[src/rtl/nixie_pkg.sv]
// Shared constants and types for the nixie_scan_reader display readback block.
// Segment encoding: bit0=a .. bit6=g, active high.
package nixie_pkg;

  localparam logic [6:0] SEG_0     = 7'h3F;
  localparam logic [6:0] SEG_1     = 7'h06;
  localparam logic [6:0] SEG_2     = 7'h5B;
  localparam logic [6:0] SEG_3     = 7'h4F;
  localparam logic [6:0] SEG_4     = 7'h66;
  localparam logic [6:0] SEG_5     = 7'h6D;
  localparam logic [6:0] SEG_6     = 7'h7D;
  localparam logic [6:0] SEG_7     = 7'h07;
  localparam logic [6:0] SEG_8     = 7'h7F;
  localparam logic [6:0] SEG_9     = 7'h6F;
  localparam logic [6:0] SEG_A     = 7'h77;
  localparam logic [6:0] SEG_B     = 7'h7C;
  localparam logic [6:0] SEG_C     = 7'h39;
  localparam logic [6:0] SEG_D     = 7'h5E;
  localparam logic [6:0] SEG_E     = 7'h79;
  localparam logic [6:0] SEG_F     = 7'h71;
  localparam logic [6:0] SEG_BLANK = 7'h00;

  typedef enum logic [1:0] {
    ST_IDLE   = 2'd0,
    ST_SETTLE = 2'd1,
    ST_COMMIT = 2'd2,
    ST_HELD   = 2'd3
  } state_t;

endpackage

[src/rtl/seg7_to_bin.sv]
// Combinational 7-segment pattern decoder.
// Macro HEX_DECODE_EN: when defined, A..F glyphs are also recognised.
module seg7_to_bin
  import nixie_pkg::*;
(
  input  logic [6:0] i_seg,
  output logic       o_hit,
  output logic       o_blank,
  output logic [3:0] o_val
);

  // Map a segment pattern to its digit value, or flag it as blank/unknown.
  always_comb begin
    o_hit   = 1'b1;
    o_blank = 1'b0;
    o_val   = 4'h0;
    case (i_seg)
      SEG_0: o_val = 4'h0;
      SEG_1: o_val = 4'h1;
      SEG_2: o_val = 4'h2;
      SEG_3: o_val = 4'h3;
      SEG_4: o_val = 4'h4;
      SEG_5: o_val = 4'h5;
      SEG_6: o_val = 4'h6;
      SEG_7: o_val = 4'h7;
      SEG_8: o_val = 4'h8;
      SEG_9: o_val = 4'h9;
`ifdef HEX_DECODE_EN
      SEG_A: o_val = 4'hA;
      SEG_B: o_val = 4'hB;
      SEG_C: o_val = 4'hC;
      SEG_D: o_val = 4'hD;
      SEG_E: o_val = 4'hE;
      SEG_F: o_val = 4'hF;
`endif
      SEG_BLANK: begin
        o_hit   = 1'b0;
        o_blank = 1'b1;
      end
      default: o_hit = 1'b0;
    endcase
  end

endmodule

[src/rtl/nixie_scan_reader.sv]
// Samples a scanned 7-segment display bus and recovers each digit as 4-bit binary.
// A {sel,seg} pattern must hold for STABLE_CYC synchronised samples before it is
// committed once into the slot addressed by the one-hot select.
// Macro HEX_DECODE_EN (in seg7_to_bin) extends the decode table to A..F.
module nixie_scan_reader
  import nixie_pkg::*;
#(
  parameter int N_DIGITS   = 4,
  parameter int STABLE_CYC = 4
) (
  input  logic                  clk,
  input  logic                  rst,
  input  logic [6:0]            seg_in,
  input  logic [N_DIGITS-1:0]   sel_in,
  input  logic                  clr_i,
  output logic [4*N_DIGITS-1:0] digits_o,
  output logic [N_DIGITS-1:0]   valid_o,
  output logic                  err_o,
  output logic                  frame_o
);

  localparam int             CW        = $clog2(STABLE_CYC + 1);
  localparam logic [CW-1:0]  LP_STABLE = CW'(STABLE_CYC);
  localparam logic [CW-1:0]  LP_ONE    = CW'(1);

  logic [6:0]            r_seg_s1, r_seg_s2, r_seg_prev;
  logic [N_DIGITS-1:0]   r_sel_s1, r_sel_s2, r_sel_prev;
  logic [CW-1:0]         r_cnt, w_cnt_nxt, w_cnt_inc;
  state_t                r_state, w_state_nxt;
  logic                  w_same, w_sel_ok, w_commit;
  logic                  w_hit, w_blank;
  logic [3:0]            w_val;
  logic [4*N_DIGITS-1:0] r_digits;
  logic [N_DIGITS-1:0]   r_valid, r_mask, w_mask_nxt;
  logic                  r_err, r_frame;

  // Two-flop synchroniser on the pins, then the previous-sample compare register.
  always_ff @(posedge clk or posedge rst) begin
    if (rst) begin
      r_seg_s1   <= 7'h00;
      r_seg_s2   <= 7'h00;
      r_seg_prev <= 7'h00;
      r_sel_s1   <= '0;
      r_sel_s2   <= '0;
      r_sel_prev <= '0;
    end else begin
      r_seg_s1   <= seg_in;
      r_seg_s2   <= r_seg_s1;
      r_seg_prev <= r_seg_s2;
      r_sel_s1   <= sel_in;
      r_sel_s2   <= r_sel_s1;
      r_sel_prev <= r_sel_s2;
    end
  end

  assign w_same    = (r_sel_s2 == r_sel_prev) && (r_seg_s2 == r_seg_prev);
  assign w_sel_ok  = (r_sel_s2 != '0) && ((r_sel_s2 & (r_sel_s2 - N_DIGITS'(1))) == '0);
  assign w_cnt_inc = (r_cnt == LP_STABLE) ? r_cnt : (r_cnt + LP_ONE);

  // FSM state and stability counter registers.
  always_ff @(posedge clk or posedge rst) begin
    if (rst) begin
      r_state <= ST_IDLE;
      r_cnt   <= '0;
    end else begin
      r_state <= w_state_nxt;
      r_cnt   <= w_cnt_nxt;
    end
  end

  // Next-state logic: a change of {sel,seg} starts a new run counted from one sample.
  always_comb begin
    w_state_nxt = r_state;
    w_cnt_nxt   = r_cnt;
    w_commit    = 1'b0;
    case (r_state)
      ST_IDLE, ST_SETTLE, ST_COMMIT, ST_HELD: begin
        if (r_state == ST_COMMIT) begin
          w_commit = 1'b1;
        end else begin
          w_commit = 1'b0;
        end
        if (r_state == ST_IDLE || !w_same) begin
          if (w_sel_ok) begin
            w_cnt_nxt   = LP_ONE;
            w_state_nxt = (LP_ONE == LP_STABLE) ? ST_COMMIT : ST_SETTLE;
          end else begin
            w_cnt_nxt   = '0;
            w_state_nxt = ST_IDLE;
          end
        end else if (r_state == ST_SETTLE) begin
          w_cnt_nxt   = w_cnt_inc;
          w_state_nxt = (w_cnt_inc == LP_STABLE) ? ST_COMMIT : ST_SETTLE;
        end else begin
          w_state_nxt = ST_HELD;
        end
      end
      default: begin
        w_state_nxt = ST_IDLE;
        w_cnt_nxt   = '0;
      end
    endcase
  end

  seg7_to_bin u_dec (
    .i_seg   (r_seg_prev),
    .o_hit   (w_hit),
    .o_blank (w_blank),
    .o_val   (w_val)
  );

  assign w_mask_nxt = r_mask | r_sel_prev;

  // Commit the stable pattern into its slot; clear has priority over a commit.
  always_ff @(posedge clk or posedge rst) begin
    if (rst) begin
      r_digits <= '0;
      r_valid  <= '0;
      r_mask   <= '0;
      r_err    <= 1'b0;
      r_frame  <= 1'b0;
    end else begin
      r_err   <= 1'b0;
      r_frame <= 1'b0;
      if (clr_i) begin
        r_valid <= '0;
        r_mask  <= '0;
      end else if (w_commit) begin
        for (int k = 0; k < N_DIGITS; k++) begin
          if (r_sel_prev[k]) begin
            r_valid[k] <= w_hit;
            if (w_hit) begin
              r_digits[4*k +: 4] <= w_val;
            end
          end
        end
        r_err <= !w_hit && !w_blank;
        if (w_mask_nxt == '1) begin
          r_frame <= 1'b1;
          r_mask  <= '0;
        end else begin
          r_mask  <= w_mask_nxt;
        end
      end
    end
  end

  assign digits_o = r_digits;
  assign valid_o  = r_valid;
  assign err_o    = r_err;
  assign frame_o  = r_frame;

endmodule

[config.mk]
export PLATFORM = ihp-sg13g2
export DESIGN_NAME = nixie_scan_reader
export DESIGN_NICKNAME = d
export VERILOG_FILES = /design/src/rtl/nixie_pkg.sv /design/src/rtl/seg7_to_bin.sv /design/src/rtl/nixie_scan_reader.sv
export SDC_FILE = /design/constraint.sdc
export NUM_CORES = 1
export LEC_CHECK = 0
export BUFFER_PORTS_ARGS = -buffer_cell sg13g2_buf_2
export CAP_MARGIN = 40
export CORE_AREA = 18 18 108 111
export CTS_CLUSTER_SIZE = 7
export DETAILED_ROUTE_END_ITERATION = 7
export DIE_AREA = 0 0 126 129
export PLACE_DENSITY = 0.84
export SYNTH_ARGS = -nofsm -noshare
export SYNTH_HDL_FRONTEND = slang
export SYNTH_HIERARCHICAL = 1
export SYNTH_SLANG_ARGS = --single-unit
[constraint.sdc]
create_clock -name clk -period 5.5 [get_ports clk]
set_clock_uncertainty 0.15 [all_clocks]
set_input_delay 1.1 -clock clk [delete_from_list [all_inputs] [get_ports clk]]
set_output_delay 1.1 -clock clk [all_outputs]
set_load 0.01 [all_outputs]
==> metrics, run 1 <==
max cap viols=0; # diodes=0; CTS buffer count=17; max-fanout violation count=1; GR Overflow Total=0; Post-CTS Setup Inserts=0; vias post-DR=1577; Synth Area per Inst=22.9 um2; Metal2 wire length=3370 um; Max Slew Vio Count=0; post-synth net total=217; routed wl Metal4=168 um; leak pwr=209 nW; crit path from=rst; Reg clk slew, reported paths=0.03 ns; # DRC=0; I/O pin count=36; Routed Antenna Nets=0; Metal3 WL post-DR=2670 um; first-pass GRT wire length=10000 um; Hold WC Path Type=register to register; cell taking the most area after synthesis=dfrbpq_1; Fin Hold WS=0.0409 ns; Tap Cells=0; post_cts resized=0; Max Fclk=476 MHz; max incr delay on CP=0.24 ns; Worst path top cell family by delay=buffers and inverters; Final Critical Period=2.10 ns; share of the synthesized area in the top cell type=0.675; Req. time, crit path=5.50 ns; count of different cell masters after synthesis=27; root buf cell=buf_4; status=complete, but fails checks; VDD IR-drop max=1.58 mV; Slew @ Worst Pin=0.283 ns; Final Cycle Share=0.382; Post-DP HPWL=4740 um; YS warnings=4; CTS Buffer Depth=2; routability-driven placement congestion ratio=0.474; GRT Util Overall=0.0587; Setup Viol. Count Final=0; fill cell count=375; # hold bufs at CTS=0; worst-skew pair later-pin latency=0.33 ns; type of origin of the critical path=input pin; H-tree depth=4; initial core utilization=0.571; cell mode on critical path=buf_1; Synth-to-Final Area Change=15.7%; Fin. Hold Viols=0; FF-to-FF setup slack=3.87 ns; DIE HEIGHT=129 um; Rel. slew slack=0.887; wire per inst=23.8 um; Num Clock Sinks=64; Gate Count Post-Synth=203; CTS tree=done; Post-Route WL=6210 um; vias in the first global route=1636; DRT Pass-1 Iters=4; Yosys reg bits=64; RSZ-0062 raised after global routing=false; failing checks=max-fanout violations; ranking of synthesized cells by area=dfrbpq_1, mux2_1, xor2_1, nand3_1, o21ai_1; Die ar.=16300 um2; CP max FO=8; chip width=126 um; setup TNS=0 ns; Reg-to-Reg Start=r_seg_prev[3]; Layout Nets=277; CORE AREA=8140 um2; most used flip-flop cell after synthesis=dfrbpq_1; Data arrival, critical path=2.10 ns; register area share after synthesis=0.675; worst hold start=r_sel_s1[3]; Buf/Inv on CP=6; Crit Path Category=input pin to asynchronous set/reset pin; drt first-iter violations=126; critical path's slowest cell=buf_1; initial antenna violation count=0; DP Area=4980 um2; drt via density=6.04; area of the mapped netlist=4650 um2; critical-path cell list=buf_2, inv_1, buf_1, buf_1, buf_1, buf_1; I/O Buffers=35; CP Capture Type=asynchronous set/reset pin; PwrDens=186 nW/um2; largest net degree at the start of global routing=17; share of cells above drive strength 1=0.215; row count=24; Layout Cell Area excl Fill=5380 um2
-- area by class of cell --
type / count / area [um2] / area share
Inverter: 14 / 76.2 / 0.0142
Clock buffer: 17 / 392 / 0.0729
Sequential cell: 64 / 3140 / 0.583
Timing Repair Buffer: 46 / 397 / 0.0739
Multi-Input combinational cell: 120 / 1380 / 0.256
-- sequential cells by signal, indices dropped and copies added, names as in the netlist --
| signal | count |
|---|---|
| digits_o | 16 |
| r_mask | 4 |
| r_seg_s2 | 7 |
| r_sel_s2 | 4 |
| valid_o | 4 |
| r_seg_prev | 7 |
| r_sel_s1 | 4 |
| err_o | 1 |
| r_seg_s1 | 7 |
| r_state | 2 |
| r_sel_prev | 4 |
| r_cnt | 3 |
| frame_o | 1 |
-- power by group --
group	switching (mW)	total (mW)	internal, mW
sequential	0.00792	0.642	0.634
clock	0.115	0.334	0.218
combinational	0.0145	0.0263	0.0118
total	0.137	1.00	0.865
-- cells in the mapped netlist, types with 2 or more instances --
| library cell | count |
|---|---|
| a21o_1 | 2 |
| a21oi_1 | 11 |
| buf_1 | 3 |
| dfrbpq_1 | 64 |
| inv_1 | 14 |
| mux2_1 | 19 |
| nand2_1 | 4 |
| nand2b_1 | 2 |
| nand3_1 | 19 |
| nand3b_1 | 3 |
| nand4_1 | 2 |
| nor2_1 | 12 |
| nor2b_1 | 4 |
| nor3_1 | 2 |
| nor4_1 | 6 |
| o21ai_1 | 12 |
| xor2_1 | 14 |
-- per-stage QoR --
stage | cells | power (mW) | util | worst slack, ns
final | 261 | 1.00 | 0.660 | 3.40
after global routing | 261 | 1.03 | 0.660 | 3.32
after CTS | 261 | 1.01 | 0.660 | 3.39
after detailed placement | 244 | 0.674 | 0.612 | 3.05
after global placement | 244 | 0.672 | 0.612 | 3.09
after floorplan | 203 | 0.666 | - | 2.92
-- worst register-to-register path: stages, from the launching register on --
cell      delay [ns]
dfrbpq_1        0.26
nand3_1         0.25
nor3_2          0.15
nand3b_1        0.11
nand3_1         0.12
nand3_1         0.28
mux2_1          0.20
-- worst paths after layout --
check                                     to  cells past startpoint
worst max-delay path             digits_o[5]                      6
worst min-delay path             r_sel_s2[3]                      0
worst max register to register  digits_o[11]                      6
worst min register to register   r_sel_s2[3]                      0
max in group clk                digits_o[12]                      1
min in group asynchronous        r_sel_s1[2]                      2
-- routing by layer --
metal   up-vias  global-route usage  part of all wire
Metal3       37              0.0891              0.43
Metal5        -                   0            0.0018
Metal2      663               0.155              0.54
Metal4        4            0.000304             0.027
Metal1      873                   -                 -
-- kinds of logic (layout without fill, tap and decap cells) --
kind of cell | after synthesis | in the layout | synth area share
flip-flops | 64 | 64 | 0.675
XOR/XNOR | 15 | 15 | 0.0469
AND/OR/NAND/NOR | 59 | 59 | 0.118
buffers and inverters | 19 | 77 | 0.0293
multiplexers | 20 | 20 | 0.0785
AO/OA/AOI/OAI | 26 | 26 | 0.0527
-- cell usage in the layout, fill, tap and decap left out, drive strengths merged --
| cell type | Yosys | routed |
|---|---|---|
| inv | 14 | 14 |
| a21oi | 11 | 11 |
| or4 | 1 | 1 |
| nor2 | 13 | 13 |
| and2 | 1 | 1 |
| nand2b | 2 | 2 |
| a22oi | 1 | 1 |
| xnor2 | 1 | 1 |
| or2 | 1 | 1 |
| buf | 5 | 63 |
| o21ai | 12 | 12 |
| nor3 | 3 | 3 |
| nand4 | 2 | 2 |
| nand3 | 19 | 19 |
| nor4 | 6 | 6 |
| nand2 | 4 | 4 |
| nand3b | 3 | 3 |
| a21o | 2 | 2 |
| nor2b | 4 | 4 |
| xor2 | 14 | 14 |
| mux2 | 20 | 20 |
| dfrbpq | 64 | 64 |
(Power assumes the default switching activity.)
==> run 2, diff against run 1 <==
CORE_AREA = 18 18 111 114   (was 18 18 108 111)
DIE_AREA = 0 0 129 132   (was 0 0 126 129)
PLACE_DENSITY = 0.79   (was 0.84)
clock period = 1.95 ns   (was 5.5 ns; I/O delays follow)
==> run 2 against run 1 <==
The flow still finishes with violations (max-fanout violations); critical path depth up 1; die area up 4.8%; wire length up 6.3%; global-route usage up 0.14 points; sequential cell count unchanged; combinational power rose to 3.4 times the previous value; highest routed layer is now Metal4; clock power rose to 2.8 times the previous value; non-clock buffer count up 15; largest cell class unchanged; hold slack about the same; first-iteration DRC count down 1.6%; worst setup slack worse by 3.1 ns; count of clock-buffer cells in the layout unchanged.
==> metrics, run 2 (synthesis gave the netlist of run 1 again) <==
Req. time, crit path=2.01 ns (-3.49 ns); VDD IR-drop max=4.65 mV (+190%); CTS tree=done; cell mode on critical path=nand3_1; I/O Buffers=35 (unchanged); Slew @ Worst Pin=0.294 ns (+0.0114 ns); CP max FO=7 (-1); max cap viols=0 (unchanged); failing checks=max-fanout violations; RSZ-0062 raised after global routing=false; first-pass GRT wire length=11100 um (+10%); root buf cell=buf_4; # diodes=0 (unchanged); Max Slew Vio Count=0 (unchanged); drt first-iter violations=124 (-1.6%); worst-skew pair later-pin latency=0.33 ns (about the same); share of cells above drive strength 1=0.207 (-0.00804); Hold WC Path Type=register to register; Setup Viol. Count Final=0 (unchanged); Tot Pwr=2.85 mW (+180%); Buf/Inv on CP=1 (-5); DP Area=5020 um2 (+0.62%); drt via density=5.90 (-2.4%); Num Clock Sinks=64 (unchanged); initial antenna violation count=0 (unchanged); Tap Cells=0 (unchanged); Layout Nets=292 (+5.4%); wire per inst=23.9 um (+0.55%); largest net degree at the start of global routing=17 (unchanged); Data arrival, critical path=1.73 ns (-0.37 ns); critical path's slowest cell=nand3_1; vias in the first global route=1756 (+7.3%); CP Capture Type=register; routability-driven placement congestion ratio=0.472 (-0.46%); max incr delay on CP=0.26 ns (+0.02 ns); Routed Antenna Nets=0 (unchanged); vias post-DR=1628 (+3.2%); Max Fclk=599 MHz; DIE HEIGHT=132 um (+2.3%); Crit Path Category=register to register; # DRC=0 (unchanged); GR Overflow Total=0 (unchanged); Synth-to-Final Area Change=20.2%; Rel. slew slack=0.883 (-0.00456); critical-path cell list=nand3_1, nor3_2, nand3b_1, nand3_1, buf_1, nand3_1, mux2_1; most frequent cells in the layout=dfrbpq_1, buf_2, nand3_1, mux2_1, buf_8; max reg flops=16 (unchanged); Fin. Hold Viols=0 (unchanged); initial core utilization=0.531 (-0.0399); row count=25 (+4.2%); Layout Cell Area excl Fill=5590 um2 (+3.9%); H-tree depth=4 (unchanged); commonest non-fill, non-tap cell in the layout=dfrbpq_1; status=complete, but fails checks; DRT Pass-1 Iters=4 (unchanged); Die ar.=17000 um2 (+4.8%); GRT Util Overall=0.0601 (+0.00138); Worst path top cell family by delay=simple AND/OR/NAND/NOR gates; fill cell count=398 (+6.1%); setup TNS=0 ns (unchanged); Post-Route WL=6610 um (+6.3%); I/O pin count=36 (unchanged); PwrDens=510 nW/um2 (+170%); CTS buffer count=17 (unchanged); leak pwr=241 nW (+15%); type of origin of the critical path=register; Reg clk slew, reported paths=0.03 ns (about the same); CORE AREA=8750 um2 (+7.5%); max-fanout violation count=1 (unchanged); Final Cycle Share=0.856; Post-DP HPWL=4940 um (+4.2%); CTS Buffer Depth=2 (unchanged); pre-CTS setup slack=0.292 ns (-2.75 ns); chip width=129 um (+2.4%); Final Critical Period=1.67 ns; Setup WS post-layout=0.280 ns (-3.12 ns)
[run 2: cell count changes in the layout (fill, tap and decap cells not counted)]
cell and change:
buf_1 +3, buf_2 +1, dlygate4sd3_1 +11
[run 2: repair_timing]
action,in CTS,in global routing
hold buffers,11,0
endpoints found under the hold margin,11,0
setup buffers,0,0
gates resized for setup,0,0
[run 2: power by group]
part / internal, mW / total (mW) / switching [mW]
logic: 0.0463 / 0.0886 / 0.0423
clock network: 0.617 / 0.948 / 0.331
registers: 1.79 / 1.81 / 0.0225
[run 2: path summary, 6_finish.rpt]
check / startpoint / to / slack (ns) / depth (start not counted)
min in group asynchronous: rst / r_sel_s1[1] / 0.23 / 2
min: r_seg_s1[5] / r_seg_s2[5] / 0.04 / 0
max reg2reg: r_seg_prev[6] / digits_o[5] / 0.28 / 7
max: r_seg_prev[6] / digits_o[5] / 0.28 / 7
min reg2reg: r_seg_s1[5] / r_seg_s2[5] / 0.04 / 0
max in group asynchronous: rst / digits_o[6] / 0.95 / 4
[run 2: layer usage]
metal | GRT usage | wire, um | share of wire | vias up
Metal5 | 0 | 0 | 0 | -
Metal4 | 0 | 172 | 0.026 | 0
Metal3 | 0.0889 | 2750 | 0.42 | 36
Metal2 | 0.158 | 3680 | 0.56 | 693
Metal1 | - | - | - | 899
[run 2: stage by stage]
| stage | hold slack, ns | util | cells |
|---|---|---|---|
| finish | 0.0409 | 0.638 | 276 |
| detailed placement | 0.0342 | 0.573 | 248 |
| global placement | 0.0338 | 0.573 | 248 |
| floorplan | 0.0336 | - | 203 |
| CTS | 0.0418 | 0.638 | 276 |
| global route | 0.0441 | 0.638 | 276 |
[run 2: cell type report]
type / count / area [um2] / area share
repair buffers: 61 / 608 / 0.109
inverters: 14 / 76.2 / 0.0136
clock buffers: 17 / 392 / 0.0702
multi-input cells: 120 / 1380 / 0.246
flip-flops and latches: 64 / 3140 / 0.561
